<file path="config.mk">
export PLATFORM = asap7
export DESIGN_NAME = nios_st_packet_arbiter
export DESIGN_NICKNAME = d
export VERILOG_FILES = /design/src/rtl/nios_st_pkg.sv /design/src/rtl/nios_rr_pick.sv /design/src/rtl/nios_st_packet_arbiter.sv
export SDC_FILE = /design/constraint.sdc
export NUM_CORES = 1
export LEC_CHECK = 0
export ABC_AREA = 1
export BUFFER_PORTS_ARGS = -buffer_cell BUFx2_ASAP7_75t_R
export CORE_MARGIN = 1
export CORE_UTILIZATION = 52
export CORNER = TC
export DETAILED_ROUTE_END_ITERATION = 16
export PLACE_DENSITY_LB_ADDON = 0.05
export RECOVER_POWER = 50
export SETUP_SLACK_MARGIN = 5.0
export SYNTH_ARGS = -nofsm -noshare
export SYNTH_HDL_FRONTEND = slang
export SYNTH_SLANG_ARGS = --single-unit
</file>
<file path="constraint.sdc">
# times in ps, capacitances in fF
create_clock -name clk -period 370 [get_ports clk]
set_input_delay 74 -clock clk [delete_from_list [all_inputs] [get_ports clk]]
set_output_delay 74 -clock clk [all_outputs]
set_load 5 [all_outputs]
</file>
<file path="src/rtl/nios_st_pkg.sv">
`default_nettype none
// ============================================================================
// Module  : nios_st_pkg
// Purpose : Shared defaults and types for the Avalon-ST packet arbiter.
// Revision: 1.0 - initial release
// ============================================================================
package nios_st_pkg;

   localparam int c_data_w  = 32;
   localparam int c_empty_w = 2;
   localparam int c_err_w   = 1;
   localparam int c_cnt_w   = 16;
   localparam int c_gid_w   = 3;

   typedef enum logic [0:0] {
      IDLE = 1'b0,
      BUSY = 1'b1
   } state_t;

endpackage
`default_nettype wire

</file>
<file path="src/rtl/nios_rr_pick.sv">
`default_nettype none
// ============================================================================
// Module  : nios_rr_pick
// Purpose : Rotating priority encoder; first set request at or above ptr.
// Revision: 1.0 - initial release
// ============================================================================
module nios_rr_pick
   import nios_st_pkg::*;
#(
   parameter int NUM_IN = 2
) (
   input  logic [NUM_IN-1:0]  req,
   input  logic [c_gid_w-1:0] ptr,
   output logic [c_gid_w-1:0] idx,
   output logic               any
);

   logic [7:0] w_req_pad;

   function automatic logic [c_gid_w-1:0] wrap_add(input logic [c_gid_w-1:0] p, input int k);
      int s;
      s = int'(p) + k;
      if (s >= NUM_IN) s = s - NUM_IN;
      return c_gid_w'(s);
   endfunction

   always_comb begin
      w_req_pad = '0;
      w_req_pad[NUM_IN-1:0] = req;
   end

   // Walk from the farthest offset back to ptr so the nearest hit wins.
   always_comb begin
      idx = '0;
      any = 1'b0;
      for (int k = NUM_IN - 1; k >= 0; k--) begin
         if (w_req_pad[wrap_add(ptr, k)]) begin
            idx = wrap_add(ptr, k);
            any = 1'b1;
         end
      end
   end

endmodule
`default_nettype wire

</file>
<file path="src/rtl/nios_st_packet_arbiter.sv">
`default_nettype none
// ============================================================================
// Module  : nios_st_packet_arbiter
// Purpose : Packet-level round-robin Avalon-ST arbiter with registered output.
// Revision: 1.0 - initial release
// ============================================================================
module nios_st_packet_arbiter
   import nios_st_pkg::*;
#(
   parameter int NUM_IN  = 2,
   parameter int DATA_W  = c_data_w,
   parameter int EMPTY_W = c_empty_w,
   parameter int ERR_W   = c_err_w
) (
   input  logic                        clk,
   input  logic                        reset,
   input  logic [NUM_IN-1:0]           in_valid,
   output logic [NUM_IN-1:0]           in_ready,
   input  logic [NUM_IN*DATA_W-1:0]    in_data,
   input  logic [NUM_IN*ERR_W-1:0]     in_error,
   input  logic [NUM_IN-1:0]           in_startofpacket,
   input  logic [NUM_IN-1:0]           in_endofpacket,
   input  logic [NUM_IN*EMPTY_W-1:0]   in_empty,
   input  logic                        out_ready,
   output logic                        out_valid,
   output logic [DATA_W-1:0]           out_data,
   output logic [ERR_W-1:0]            out_error,
   output logic                        out_startofpacket,
   output logic                        out_endofpacket,
   output logic [EMPTY_W-1:0]          out_empty,
   output logic [c_gid_w-1:0]          grant_id,
   output logic                        busy,
   output logic                        sop_err,
   output logic [NUM_IN*c_cnt_w-1:0]   pkt_done
);

   state_t               r_state;
   logic [c_gid_w-1:0]   r_grant;
   logic [c_gid_w-1:0]   r_rr_ptr;
   logic                 r_first;
   logic                 r_out_valid;
   logic [DATA_W-1:0]    r_out_data;
   logic [ERR_W-1:0]     r_out_error;
   logic                 r_out_sop;
   logic                 r_out_eop;
   logic [EMPTY_W-1:0]   r_out_empty;
   logic                 r_sop_err;
   logic [c_cnt_w-1:0]   r_cnt [NUM_IN];

   logic [c_gid_w-1:0]   w_pick_idx;
   logic                 w_pick_any;
   logic                 w_can_load;
   logic                 w_accept;
   logic                 w_sel_valid;
   logic [DATA_W-1:0]    w_sel_data;
   logic [ERR_W-1:0]     w_sel_error;
   logic                 w_sel_sop;
   logic                 w_sel_eop;
   logic [EMPTY_W-1:0]   w_sel_empty;
   logic [c_gid_w-1:0]   w_next_ptr;

   nios_rr_pick #(.NUM_IN(NUM_IN)) u_pick (
      .req (in_valid),
      .ptr (r_rr_ptr),
      .idx (w_pick_idx),
      .any (w_pick_any)
   );

   assign w_can_load = !r_out_valid || out_ready;
   assign w_accept   = (r_state == BUSY) && w_can_load && w_sel_valid;
   assign w_next_ptr = (r_grant == c_gid_w'(NUM_IN - 1)) ? '0 : r_grant + c_gid_w'(1);

   // Granted-source mux; ready is only ever offered to the granted source.
   always_comb begin
      w_sel_valid = 1'b0;
      w_sel_data  = '0;
      w_sel_error = '0;
      w_sel_sop   = 1'b0;
      w_sel_eop   = 1'b0;
      w_sel_empty = '0;
      in_ready    = '0;
      for (int i = 0; i < NUM_IN; i++) begin
         if (r_grant == c_gid_w'(i)) begin
            w_sel_valid = in_valid[i];
            w_sel_data  = in_data[i*DATA_W +: DATA_W];
            w_sel_error = in_error[i*ERR_W +: ERR_W];
            w_sel_sop   = in_startofpacket[i];
            w_sel_eop   = in_endofpacket[i];
            w_sel_empty = in_empty[i*EMPTY_W +: EMPTY_W];
            in_ready[i] = (r_state == BUSY) && w_can_load;
         end
      end
   end

   always_ff @(posedge clk) begin
      if (reset) begin
         r_state     <= IDLE;
         r_grant     <= '0;
         r_rr_ptr    <= '0;
         r_first     <= 1'b0;
         r_out_valid <= 1'b0;
         r_out_data  <= '0;
         r_out_error <= '0;
         r_out_sop   <= 1'b0;
         r_out_eop   <= 1'b0;
         r_out_empty <= '0;
         r_sop_err   <= 1'b0;
      end else begin
         case (r_state)
            IDLE: begin
               if (w_pick_any) begin
                  r_grant <= w_pick_idx;
                  r_first <= 1'b1;
                  r_state <= BUSY;
               end
            end
            BUSY: begin
               if (w_accept) begin
                  r_first <= 1'b0;
                  if (r_first ? !w_sel_sop : w_sel_sop) r_sop_err <= 1'b1;
                  if (w_sel_eop) begin
                     r_state  <= IDLE;
                     r_rr_ptr <= w_next_ptr;
                  end
               end
            end
            default: r_state <= IDLE;
         endcase

         // The last beat of a packet may still drain while the FSM arbitrates.
         if (w_accept) begin
            r_out_valid <= 1'b1;
            r_out_data  <= w_sel_data;
            r_out_error <= w_sel_error;
            r_out_sop   <= w_sel_sop;
            r_out_eop   <= w_sel_eop;
            r_out_empty <= w_sel_empty;
         end else if (out_ready) begin
            r_out_valid <= 1'b0;
         end
      end
   end

   for (genvar gi = 0; gi < NUM_IN; gi++) begin : g_cnt
      always_ff @(posedge clk) begin
         if (reset) begin
            r_cnt[gi] <= '0;
         end else if (w_accept && w_sel_eop && (r_grant == c_gid_w'(gi))) begin
            r_cnt[gi] <= r_cnt[gi] + c_cnt_w'(1);
         end
      end
      assign pkt_done[gi*c_cnt_w +: c_cnt_w] = r_cnt[gi];
   end

   assign out_valid         = r_out_valid;
   assign out_data          = r_out_data;
   assign out_error         = r_out_error;
   assign out_startofpacket = r_out_sop;
   assign out_endofpacket   = r_out_eop;
   assign out_empty         = r_out_empty;
   assign grant_id          = r_grant;
   assign busy              = (r_state == BUSY);
   assign sop_err           = r_sop_err;

endmodule
`default_nettype wire

</file>
* Yosys cells after proc, flatten, opt, wreduce, memory -nomap -nowiden
Memories as Yosys holds them, arrays and structs flattened.
Cells that the tools add are included.
** Storage, ports and cells
- Bits in registers :: 47
- RAM bits :: 32
- Input port bits :: 79
- Output and inout port bits :: 77
- Word-level logic and storage cells :: 87
- Memories :: 1
** Operators by class
- $add $sub $neg :: 6
- Order comparisons :: 4
- Eq/ne operators :: 3
- Multiplexer cells :: 45
- Bitwise logic cells :: 3
- Reduce and logical (&&, ||, !) cells :: 14
** Memory list
- r_cnt :: depth 2, width 16, read ports 2, clocked after Yosys merged registers in 0, write ports 2, line nios_st_packet_arbiter.sv:48 : logic [c_cnt_w-1:0] r_cnt [NUM_IN];
** Operator list (number)
- 32-bit two-way mux :: 2
- 16-bit by 1-bit adder with 16-bit output (second input constant) :: 2
- 16-bit two-way mux :: 2
- 1-bit two-way mux :: 30
- 3-bit two-way mux :: 5
- 3-bit by 4-bit < comparator with 1-bit output (second input constant) :: 2
- 1-bit binary-select mux with 3-bit select :: 2
- 3-bit AND reduction :: 2
- 1-bit logical AND :: 5
- 3-bit by 1-bit adder with 4-bit output (second input constant) :: 1
- 4-bit by 2-bit >= comparator with 1-bit output (second input constant) :: 1
- 2-bit two-way mux :: 2
- 2-bit by 1-bit != test with 1-bit output (second input constant) :: 2
- 1-bit case mux with 2 select lines :: 2
- 2-bit AND reduction :: 2
- 3-bit by 1-bit adder with 3-bit output (second input constant) :: 1
- 3-bit by 1-bit equality test with 1-bit output (second input constant) :: 1
- 3-bit by 2-bit >= comparator with 1-bit output (second input constant) :: 1
- 3-bit logical NOT :: 1
- 3-bit by 2-bit subtractor with 3-bit output (second input constant) :: 1
- 3-bit subtractor (second input constant) :: 1
- 1-bit logical NOT :: 2
- 1-bit bitwise OR :: 2
- 2-bit nonzero test :: 1
- 2 further kinds :: 2

* Longest topological paths before layout
Gate-level depths: netlist of run 1.
- Word-level depth :: 10
- Depth in mapped cells :: 9
- Depth with buffers taken out :: 8

* Cells and area by module
A second synthesis of run 1 with hierarchy kept.
** Second synthesis, totals
- Cell total of the unflattened synthesis :: 495
- Area, all modules :: 62.402 µm²
** By module, submodules not included
- nios_st_packet_arbiter :: instances 1, cells each 485, area each 61.571 µm², sequential area each 23.036 µm²
- nios_rr_pick :: instances 1, cells each 10, area each 0.831 µm², sequential area each 0.000 µm²

* Least setup slack after synthesis of run 1
OpenSTA, ideal clock, no wires.
- Path type :: flip-flop to flip-flop
- Start :: register r_grant[0], in the netlist grant_id[0]
- End :: memory r_cnt[1][11]
- Library setup time :: 20.4 ps
- Arrival :: 249.2 ps
- Required time :: 349.6 ps
- Slack :: 100.5 ps
- Cell stages (with the launch flop) :: 9
- Path buffers :: 0
- Period minus slack after synthesis :: 269.5 ps
- Path through :: DFFHQNx1 INVx3 AND2x2 INVx2 AOI21x1 NAND2x2 NOR2x2 NOR2x2 NOR2x2
** RTL lines
- start, declared :: line nios_st_packet_arbiter.sv:38 : logic [c_gid_w-1:0] r_grant;
- start signal, assigned :: line nios_st_packet_arbiter.sv:112 : r_grant <= w_pick_idx;
- end, declared :: line nios_st_packet_arbiter.sv:48

==> reports/metrics.csv, run 1 <==
metric,value,unit
leakage power,69.3,nW
largest family of logic cells by synthesized area,compound AO/OA/AOI/OAI gates,
Die Width,12.8,um
Design Power,0.000544,W
Max H-tree Level,3,
cts bufs inserted,9,
XOR/XNOR Fraction of Synth Area,0.0453,
slowest CP cell,NAND2x1,
FF/Latch Area,22.2,um2
die area,163,um2
VDD IR-drop max,0.00337,V
Highest Clock Rate,2880,MHz
critical path endpoint category,flip-flop,
Ant. Diodes,0,
status,finished clean,
largest net degree at the start of global routing,40,
clk_skew,3.92,ps
Max clock buf depth,2,
setup bufs post-CTS,0,
min cycle time layout,347,ps
worst-path maximum fanout,39,
Hold Crit Class,input port to flip-flop,
critical path class,flip-flop to flip-flop,
dominant synthesized flop cell,DFFHQNx1,
clock sink total,76,
vias in the first global route,4445,
die height,12.8,um
post-DP HPWL,933,um
"Largest delay share family, worst path",simple AND/OR/NAND/NOR gates,
Simple-Gate Fraction of Synth Area,0.211,
root buf cell,BUFx4,
Setup TNS,0,ps
period utilization,0.938,
worst reg2reg setup slack,23,ps
Total Wirelength,1220,um
TritonCTS clock tree,built,
adder-cell share of the synthesized area,0,
Layout area overhead,21.4,%
register clock-pin slew on the reported worst setup and hold paths,20,ps
critical path arrival,401,ps
"Setup violations, final",0,
Syn Inst Count,491,
post-synthesis compound-gate area fraction,0.274,
Detailed Route Iter0 Violations,60,
max capacitance violation total,0,
first-pass GRT wire length,1960,um
PwrDens,7440,nW/um2
Final #Nets,714,
Slew Limit Fails,0,
most frequent cells in the layout,"156 x BUFx2, 83 x INVx1, 82 x OA21x2",
routability cong.,0.528,
Worst-Skew Late Latency,62,ps
Synth Warn #,1,
critical path's largest stage delay,69,ps
worst slew pin tran,179,ps
crit path buf inv count,2,
"FF+latch count, synth",76,
Mean Syn Cell Area,0.123,um2
multi-input logic area,31.8,um2
RSZ-0062 raised after global routing,false,
sequential share of the synthesized area,0.368,
initial core utilization,0.535,
routed vias/inst,6.22,
Detailed Routing Iterations Pass 1,3,
post-cts repair resize count,0,
via count,4443,
port bufs,153,
Top Ports,156,
gr usage total,0.0909,
"most common cell after layout, fill and taps aside",BUFx2,
row count,39,
final hold vios,0,
WL/cell,1.71,um
share of layout cells above drive strength 1,0.547,
Post-synth ARST share,0,
# DRC,0,
"Hold-fix buffers, CTS",0,
CP cell instances,BUFx3 > NAND3x1 > AO21x1 > INVx3 > NAND2x1 > OAI22x1,
distinct cell type count after synthesis,30,
# fillers,655,
Worst Setup Start Kind,flip-flop,
Mapped Area,60.2,um2
GRT Residual Overflow,0,
Antenna Nets Post-Route,0,
area of the core,113,um2
WP data required,424,ps
Slew HR,0.441,
per-layer routing:
metal	global-route usage	up-vias	wire, um
M1	-	1846	-
M2	0.195	2273	486
M4	0.0362	104	97
M5	0.0361	0	75
M3	0.179	220	560
M7	0	-	0
M6	0	0	0
report_power, final:
part | internal (W) | switching, W
clock | 0.0000541 | 0.0000736
combinational | 0.0000704 | 0.0000782
sequential | 0.000263 | 0.00000472
total | 0.000387 | 0.000157
per-stage QoR:
| step | instance area, um2 | std cells | hold WS [ps] | util | setup slack [ps] |
|---|---|---|---|---|---|
| after floorplan | 60.2 | 492 | 56.5 | - | 100 |
| after global placement | 72.1 | 702 | 59.3 | 0.640 | 36.5 |
| after detailed placement | 72.1 | 702 | 59.6 | 0.640 | 31.0 |
| after CTS | 73.3 | 714 | 39.4 | 0.651 | 31.8 |
| after global routing | 73.1 | 714 | 37.5 | 0.649 | 8.46 |
| final | 73.1 | 714 | 39.4 | 0.649 | 22.9 |
layout make-up:
type | count | share of cell area
clock buffers | 12 | 0.0162
inverters | 87 | 0.0533
multi-input cells | 300 | 0.435
flip-flops and latches | 76 | 0.303
well taps | 78 | 0.0311
tie cells | 2 | 0.00120
repair buffers | 159 | 0.160
cell usage after synthesis (all sizes together), types with 5 or more instances:
master | n | area [um2]
OAI22 | 7 | 1.02
INV | 87 | 3.89
AND3 | 6 | 0.525
OAI21 | 11 | 1.28
AO22 | 6 | 0.875
AO21 | 47 | 4.11
NAND2 | 16 | 1.63
XOR2 | 16 | 2.57
NAND3 | 9 | 1.71
BUF | 27 | 2.19
AND2 | 48 | 4.20
AOI21 | 5 | 0.583
OA21 | 82 | 8.37
DFFHQN | 76 | 22.2
OR2 | 5 | 0.437
NOR2 | 28 | 2.92
registers in the layout, indices dropped and copies added, names as in the netlist:
signal	cells
out_valid	1
out_data	32
grant_id	1
out_error	1
out_endofpacket	1
r_first	1
out_startofpacket	1
out_empty	2
r_cnt	32
r_rr_ptr	2
sop_err	1
busy	1
cells by family after synthesis:
family,Yosys count
xor+xnor,17
other cells,1
simple gates,123
buf+inv,114
flops,76
compound gates,160
final timing paths:
kind                from          end  cells past startpoint
max          grant_id[0]  r_cnt[0][2]                      6
min                reset         busy                      2
max reg2reg  grant_id[0]  r_cnt[0][2]                      6
min reg2reg  r_cnt[0][5]  r_cnt[0][5]                      1
Power figures use the tool's default switching activity.
==> run 2, diff against run 1 <==
- CORE_UTILIZATION: 52 -> 53
- CTS_BUF_LIST: not set -> BUFx8_ASAP7_75t_R
==> reports/metrics.csv, run 2 (synthesized netlist as in run 1, its figures left out) <==
metric,value,unit
critical path arrival,379,ps
DRT M2 WL,467,um
port bufs,153,
Placed Instances,703,
final hold vios,0,
WP data required,413,ps
die height,12.7,um
Top Layer Used,M5,
hold_sp,reset,
"Largest delay share family, worst path",simple AND/OR/NAND/NOR gates,
VDD IR-drop max,0.00352,V
hold path cells,2,
final cell count without fillers,718,
Top Ports,156,
most frequent cells in the layout,"155 x BUFx2, 84 x INVx1, 82 x OA21x2",
Slew Limit Fails,0,
post-cts repair resize count,0,
"Hold-fix buffers, CTS",0,
post-place instance area,72.2,um2
Final #Nets,715,
via count,4510,
Max H-tree Level,3,
Detailed Routing Iterations Pass 1,4,
clock sink total,76,
Finished Core Util,0.667,
register clock-pin slew on the reported worst setup and hold paths,15,ps
period utilization,0.908,
critical path class,flip-flop to flip-flop,
FF-to-FF End,r_cnt[0][4],
cts bufs inserted,9,
Die Width,12.7,um
RSZ-0062 raised after global routing,false,
root buf cell,BUFx8,
routed vias/inst,6.28,
Max clock buf depth,2,
Layout area overhead,23.5,%
largest net degree at the start of global routing,38,
Hold Crit Class,input port to flip-flop,
# DRC,0,
setup bufs post-CTS,0,
critical path endpoint category,flip-flop,
WL/cell,1.70,um
worst-path maximum fanout,15,
Worst Setup Start Kind,flip-flop,
slowest CP cell,NAND2x1,
"most common cell after layout, fill and taps aside",BUFx2,
initial core utilization,0.540,
die area,160,um2
crit path buf inv count,2,
# fillers,620,
status,finished clean,
Design Power,0.000604,W
Finished Cell Area,74.3,um2
max capacitance violation total,0,
Highest Clock Rate,2980,MHz
R2R depth,6,
Setup TNS,0,ps
worst reg2reg setup slack,34,ps
PwrDens,8130,nW/um2
CP cell instances,BUFx2 > NAND3x2 > AO21x1 > INVx3 > NAND2x1 > OAI22x1,
FF/Latch Area,22.2,um2
min cycle time layout,336,ps
Worst-Skew Late Latency,53,ps
share of layout cells above drive strength 1,0.550,
leakage power,71.0,nW
wire length on M3,560,um
Total Wirelength,1220,um
vias in the first global route,4534,
M4 WL post-DR,108,um
critical path launch point,grant_id[0],
post-DP HPWL,944,um
reg-to-reg critical path startpoint,grant_id[0],
TritonCTS clock tree,built,
worst slew pin tran,141,ps
Antenna Nets Post-Route,0,
"Setup violations, final",0,
area of the core,111,um2
GRT Residual Overflow,0,
gr usage total,0.0928,
first-pass GRT wire length,1970,um
row count,39,
Ant. Diodes,0,
Detailed Route Iter0 Violations,76,
clk_skew,3.22,ps
routability cong.,0.519,
hold endpoint,busy,
Slew HR,0.560,
multi-input logic area,31.9,um2
critical path's largest stage delay,69,ps
-- run 2: cell types whose count changed in the layout (fill, tap and decap cells not counted), sizes merged --
cell | previous run | this run
INV | 87 | 91
-- run 2: stage by stage --
| step | hold WS, ps | worst slack (ps) |
|---|---|---|
| after floorplan | 56.5 | 100 |
| after global placement | 59.1 | 39.1 |
| after detailed placement | 60.0 | 33.4 |
| after CTS | 50.7 | 47.9 |
| after global routing | 52.0 | 20.9 |
| final | 52.1 | 34.2 |
-- run 2: layout make-up --
type / instances / area share
multi-input combinational: 300 / 0.429
sequential: 76 / 0.298
timing repair buffer: 160 / 0.159
inverter: 87 / 0.0526
tap: 78 / 0.0306
clock buffer: 11 / 0.0259
clock inverter: 4 / 0.00275
tie: 2 / 0.00118
-- run 2: power breakdown --
part	internal (W)	switching [W]	leakage (nW)
logic	0.0000708	0.0000785	51.4
clock network	0.000103	0.0000820	2.78
registers	0.000265	0.00000497	16.8
total	0.000439	0.000166	71.0
-- run 2: how the worst max path moves through the flow --
stage,slack [ps],endpoint,depth (start not counted)
floorplan,100,r_cnt[1][11],8
global placement,39,r_cnt[0][1],8
detailed placement,33,r_cnt[0][1],8
CTS,48,r_cnt[0][4],6
global route,21,r_cnt[0][4],6
finish,34,r_cnt[0][4],6
-- run 2: layer usage --
metal,global-route usage,vias up
M5,0.0433,0
M6,0,0
M3,0.179,224
M4,0.0344,103
M7,0,-
M1,-,1850
M2,0.200,2333
==> run 3, diff against run 2 <==
- ABC_AREA: 1 -> not set
- CORE_UTILIZATION: 53 -> 52
==> reports/metrics.csv, run 3 <==
metric,value,unit
Simple-Gate Fraction of Synth Area,0.210,
Top Ports,156,
Mean Syn Cell Area,0.120,um2
Antenna Nets Post-Route,0,
first-pass GRT wire length,1920,um
row count,37,
Max H-tree Level,3,
post-place instance area,66.9,um2
worst-path maximum fanout,37,
"FF+latch count, synth",76,
port bufs,153,
slowest CP cell,DFFHQNx1,
WL/cell,1.75,um
adder-cell share of the synthesized area,0,
PwrDens,8380,nW/um2
routability cong.,0.532,
routed vias/inst,6.34,
Detailed Route Iter0 Violations,72,
GRT Residual Overflow,0,
setup bufs post-CTS,0,
Synth Warn #,1,
TritonCTS clock tree,built,
post-DP HPWL,891,um
cts bufs inserted,9,
clk_skew,2.50,ps
largest net degree at the start of global routing,38,
leakage power,65.6,nW
post-cts repair resize count,0,
"Hold-fix buffers, CTS",0,
Detailed Routing Iterations Pass 1,3,
final cell count without fillers,679,
XOR/XNOR Fraction of Synth Area,0.0467,
"most common cell after layout, fill and taps aside",BUFx2,
Hold Crit Class,input port to flip-flop,
final hold vios,0,
WP data required,296,ps
die area,151,um2
critical path endpoint category,output pin,
Finished Cell Area,68.9,um2
# DRC,0,
vias in the first global route,4384,
"Setup violations, final",0,
critical path's largest stage delay,78,ps
max capacitance violation total,0,
top post-synthesis cells by area,"DFFHQNx1 40%, AO21x1 12%, AND2x2 8.5%",
via count,4308,
Mapped Area,55.3,um2
status,finished clean,
RSZ-0062 raised after global routing,false,
Layout area overhead,24.7,%
largest family of logic cells by synthesized area,compound AO/OA/AOI/OAI gates,
Die Width,12.3,um
most frequent cells after synthesis,"76 x DFFHQNx1, 76 x INVx1, 75 x AO21x1",
worst slew pin tran,104,ps
gr usage total,0.0969,
Worst Setup Start Kind,flip-flop,
share of layout cells above drive strength 1,0.481,
VDD IR-drop max,0.00302,V
distinct cell type count after synthesis,27,
Worst-Skew Late Latency,52,ps
Setup TNS,0,ps
Slew Limit Fails,0,
critical path arrival,259,ps
Max clock buf depth,2,
min cycle time layout,333,ps
post-synthesis compound-gate area fraction,0.235,
Highest Clock Rate,3000,MHz
dominant synthesized flop cell,DFFHQNx1,
Slew HR,0.676,
area of the core,102,um2
critical path class,flip-flop to output pin,
clock sink total,76,
period utilization,0.899,
register clock-pin slew on the reported worst setup and hold paths,15,ps
area share of the largest cell type after synthesis,0.401,
Placed Instances,664,
die height,12.3,um
CP cell instances,BUFx3 > AND3x1 > BUFx2,
initial core utilization,0.539,
Post-synth ARST share,0,
Final #Nets,680,
Finished Core Util,0.672,
sequential share of the synthesized area,0.401,
Syn Inst Count,460,
most frequent cells in the layout,"155 x BUFx2, 79 x INVx1, 76 x DFFHQNx1",
Yosys top cell by area,DFFHQNx1,
root buf cell,BUFx8,
Ant. Diodes,0,
Total Wirelength,1190,um
run 3: cell count changes after synthesis, moves of 12 or more:
cell     change
AND3x1      +12
AO21x1      +28
NOR2x1      -15
OA211x2     +35
OA21x2      -79
OR3x1       +13
XNOR2x2     +13
XOR2x2      -15
run 3: worst paths after layout:
check	startpoint	end	slack (ps)	cells after the start
max reg2reg	r_cnt[0][1]	r_cnt[0][15]	64	5
max	grant_id[0]	in_ready[0]	37	3
min	reset	out_valid	46	2
min reg2reg	r_rr_ptr[2]	r_rr_ptr[2]	63	2
run 3: kinds of logic after synthesis:
kind of cell / count (synthesis)
XOR/XNOR: 16
flip-flops: 76
buffers and inverters: 109
AO/OA/AOI/OAI: 130
AND/OR/NAND/NOR: 128
other: 1
run 3: area by class of cell:
class,count,area [um2]
clock buffers,10,1.75
clock inverters,5,0.262
fillers,588,33.6
inverters,76,3.32
multi-input cells,274,27.2
flip-flops and latches,76,22.2
well taps,74,2.16
tie cells,2,0.0875
repair buffers,162,12.0
run 3: stage by stage:
stage,setup WS (ps),total power (W),hold slack [ps]
after global routing,28.3,0.000593,47.8
final,37.2,0.000577,46.3
after detailed placement,43.6,0.000408,61.5
after CTS,36.3,0.000580,47.6
after global placement,50.2,0.000407,61.0
after floorplan,81.2,0.000375,58.4
run 3: power breakdown:
group	switching (W)	total, W	internal (W)
Clock	0.0000829	0.000178	0.0000947
Sequential	0.00000486	0.000267	0.000262
Combinational	0.0000679	0.000133	0.0000648
Total	0.000156	0.000577	0.000422
run 3: per-layer routing:
metal | vias up | routed length [um] | global-route usage
M1 | 1790 | - | -
M2 | 2183 | 433 | 0.203
M3 | 232 | 549 | 0.192
M4 | 103 | 121 | 0.0354
M5 | 0 | 81 | 0.0445
M6 | 0 | 0 | 0
M7 | - | 0 | 0
run 3: worst max-delay path, delay by kind of cell (launching register included):
family / cells / cell delay [ps]
DFF: 1 / 78
and+or+nand+nor: 1 / 38
buffers and inverters: 2 / 88
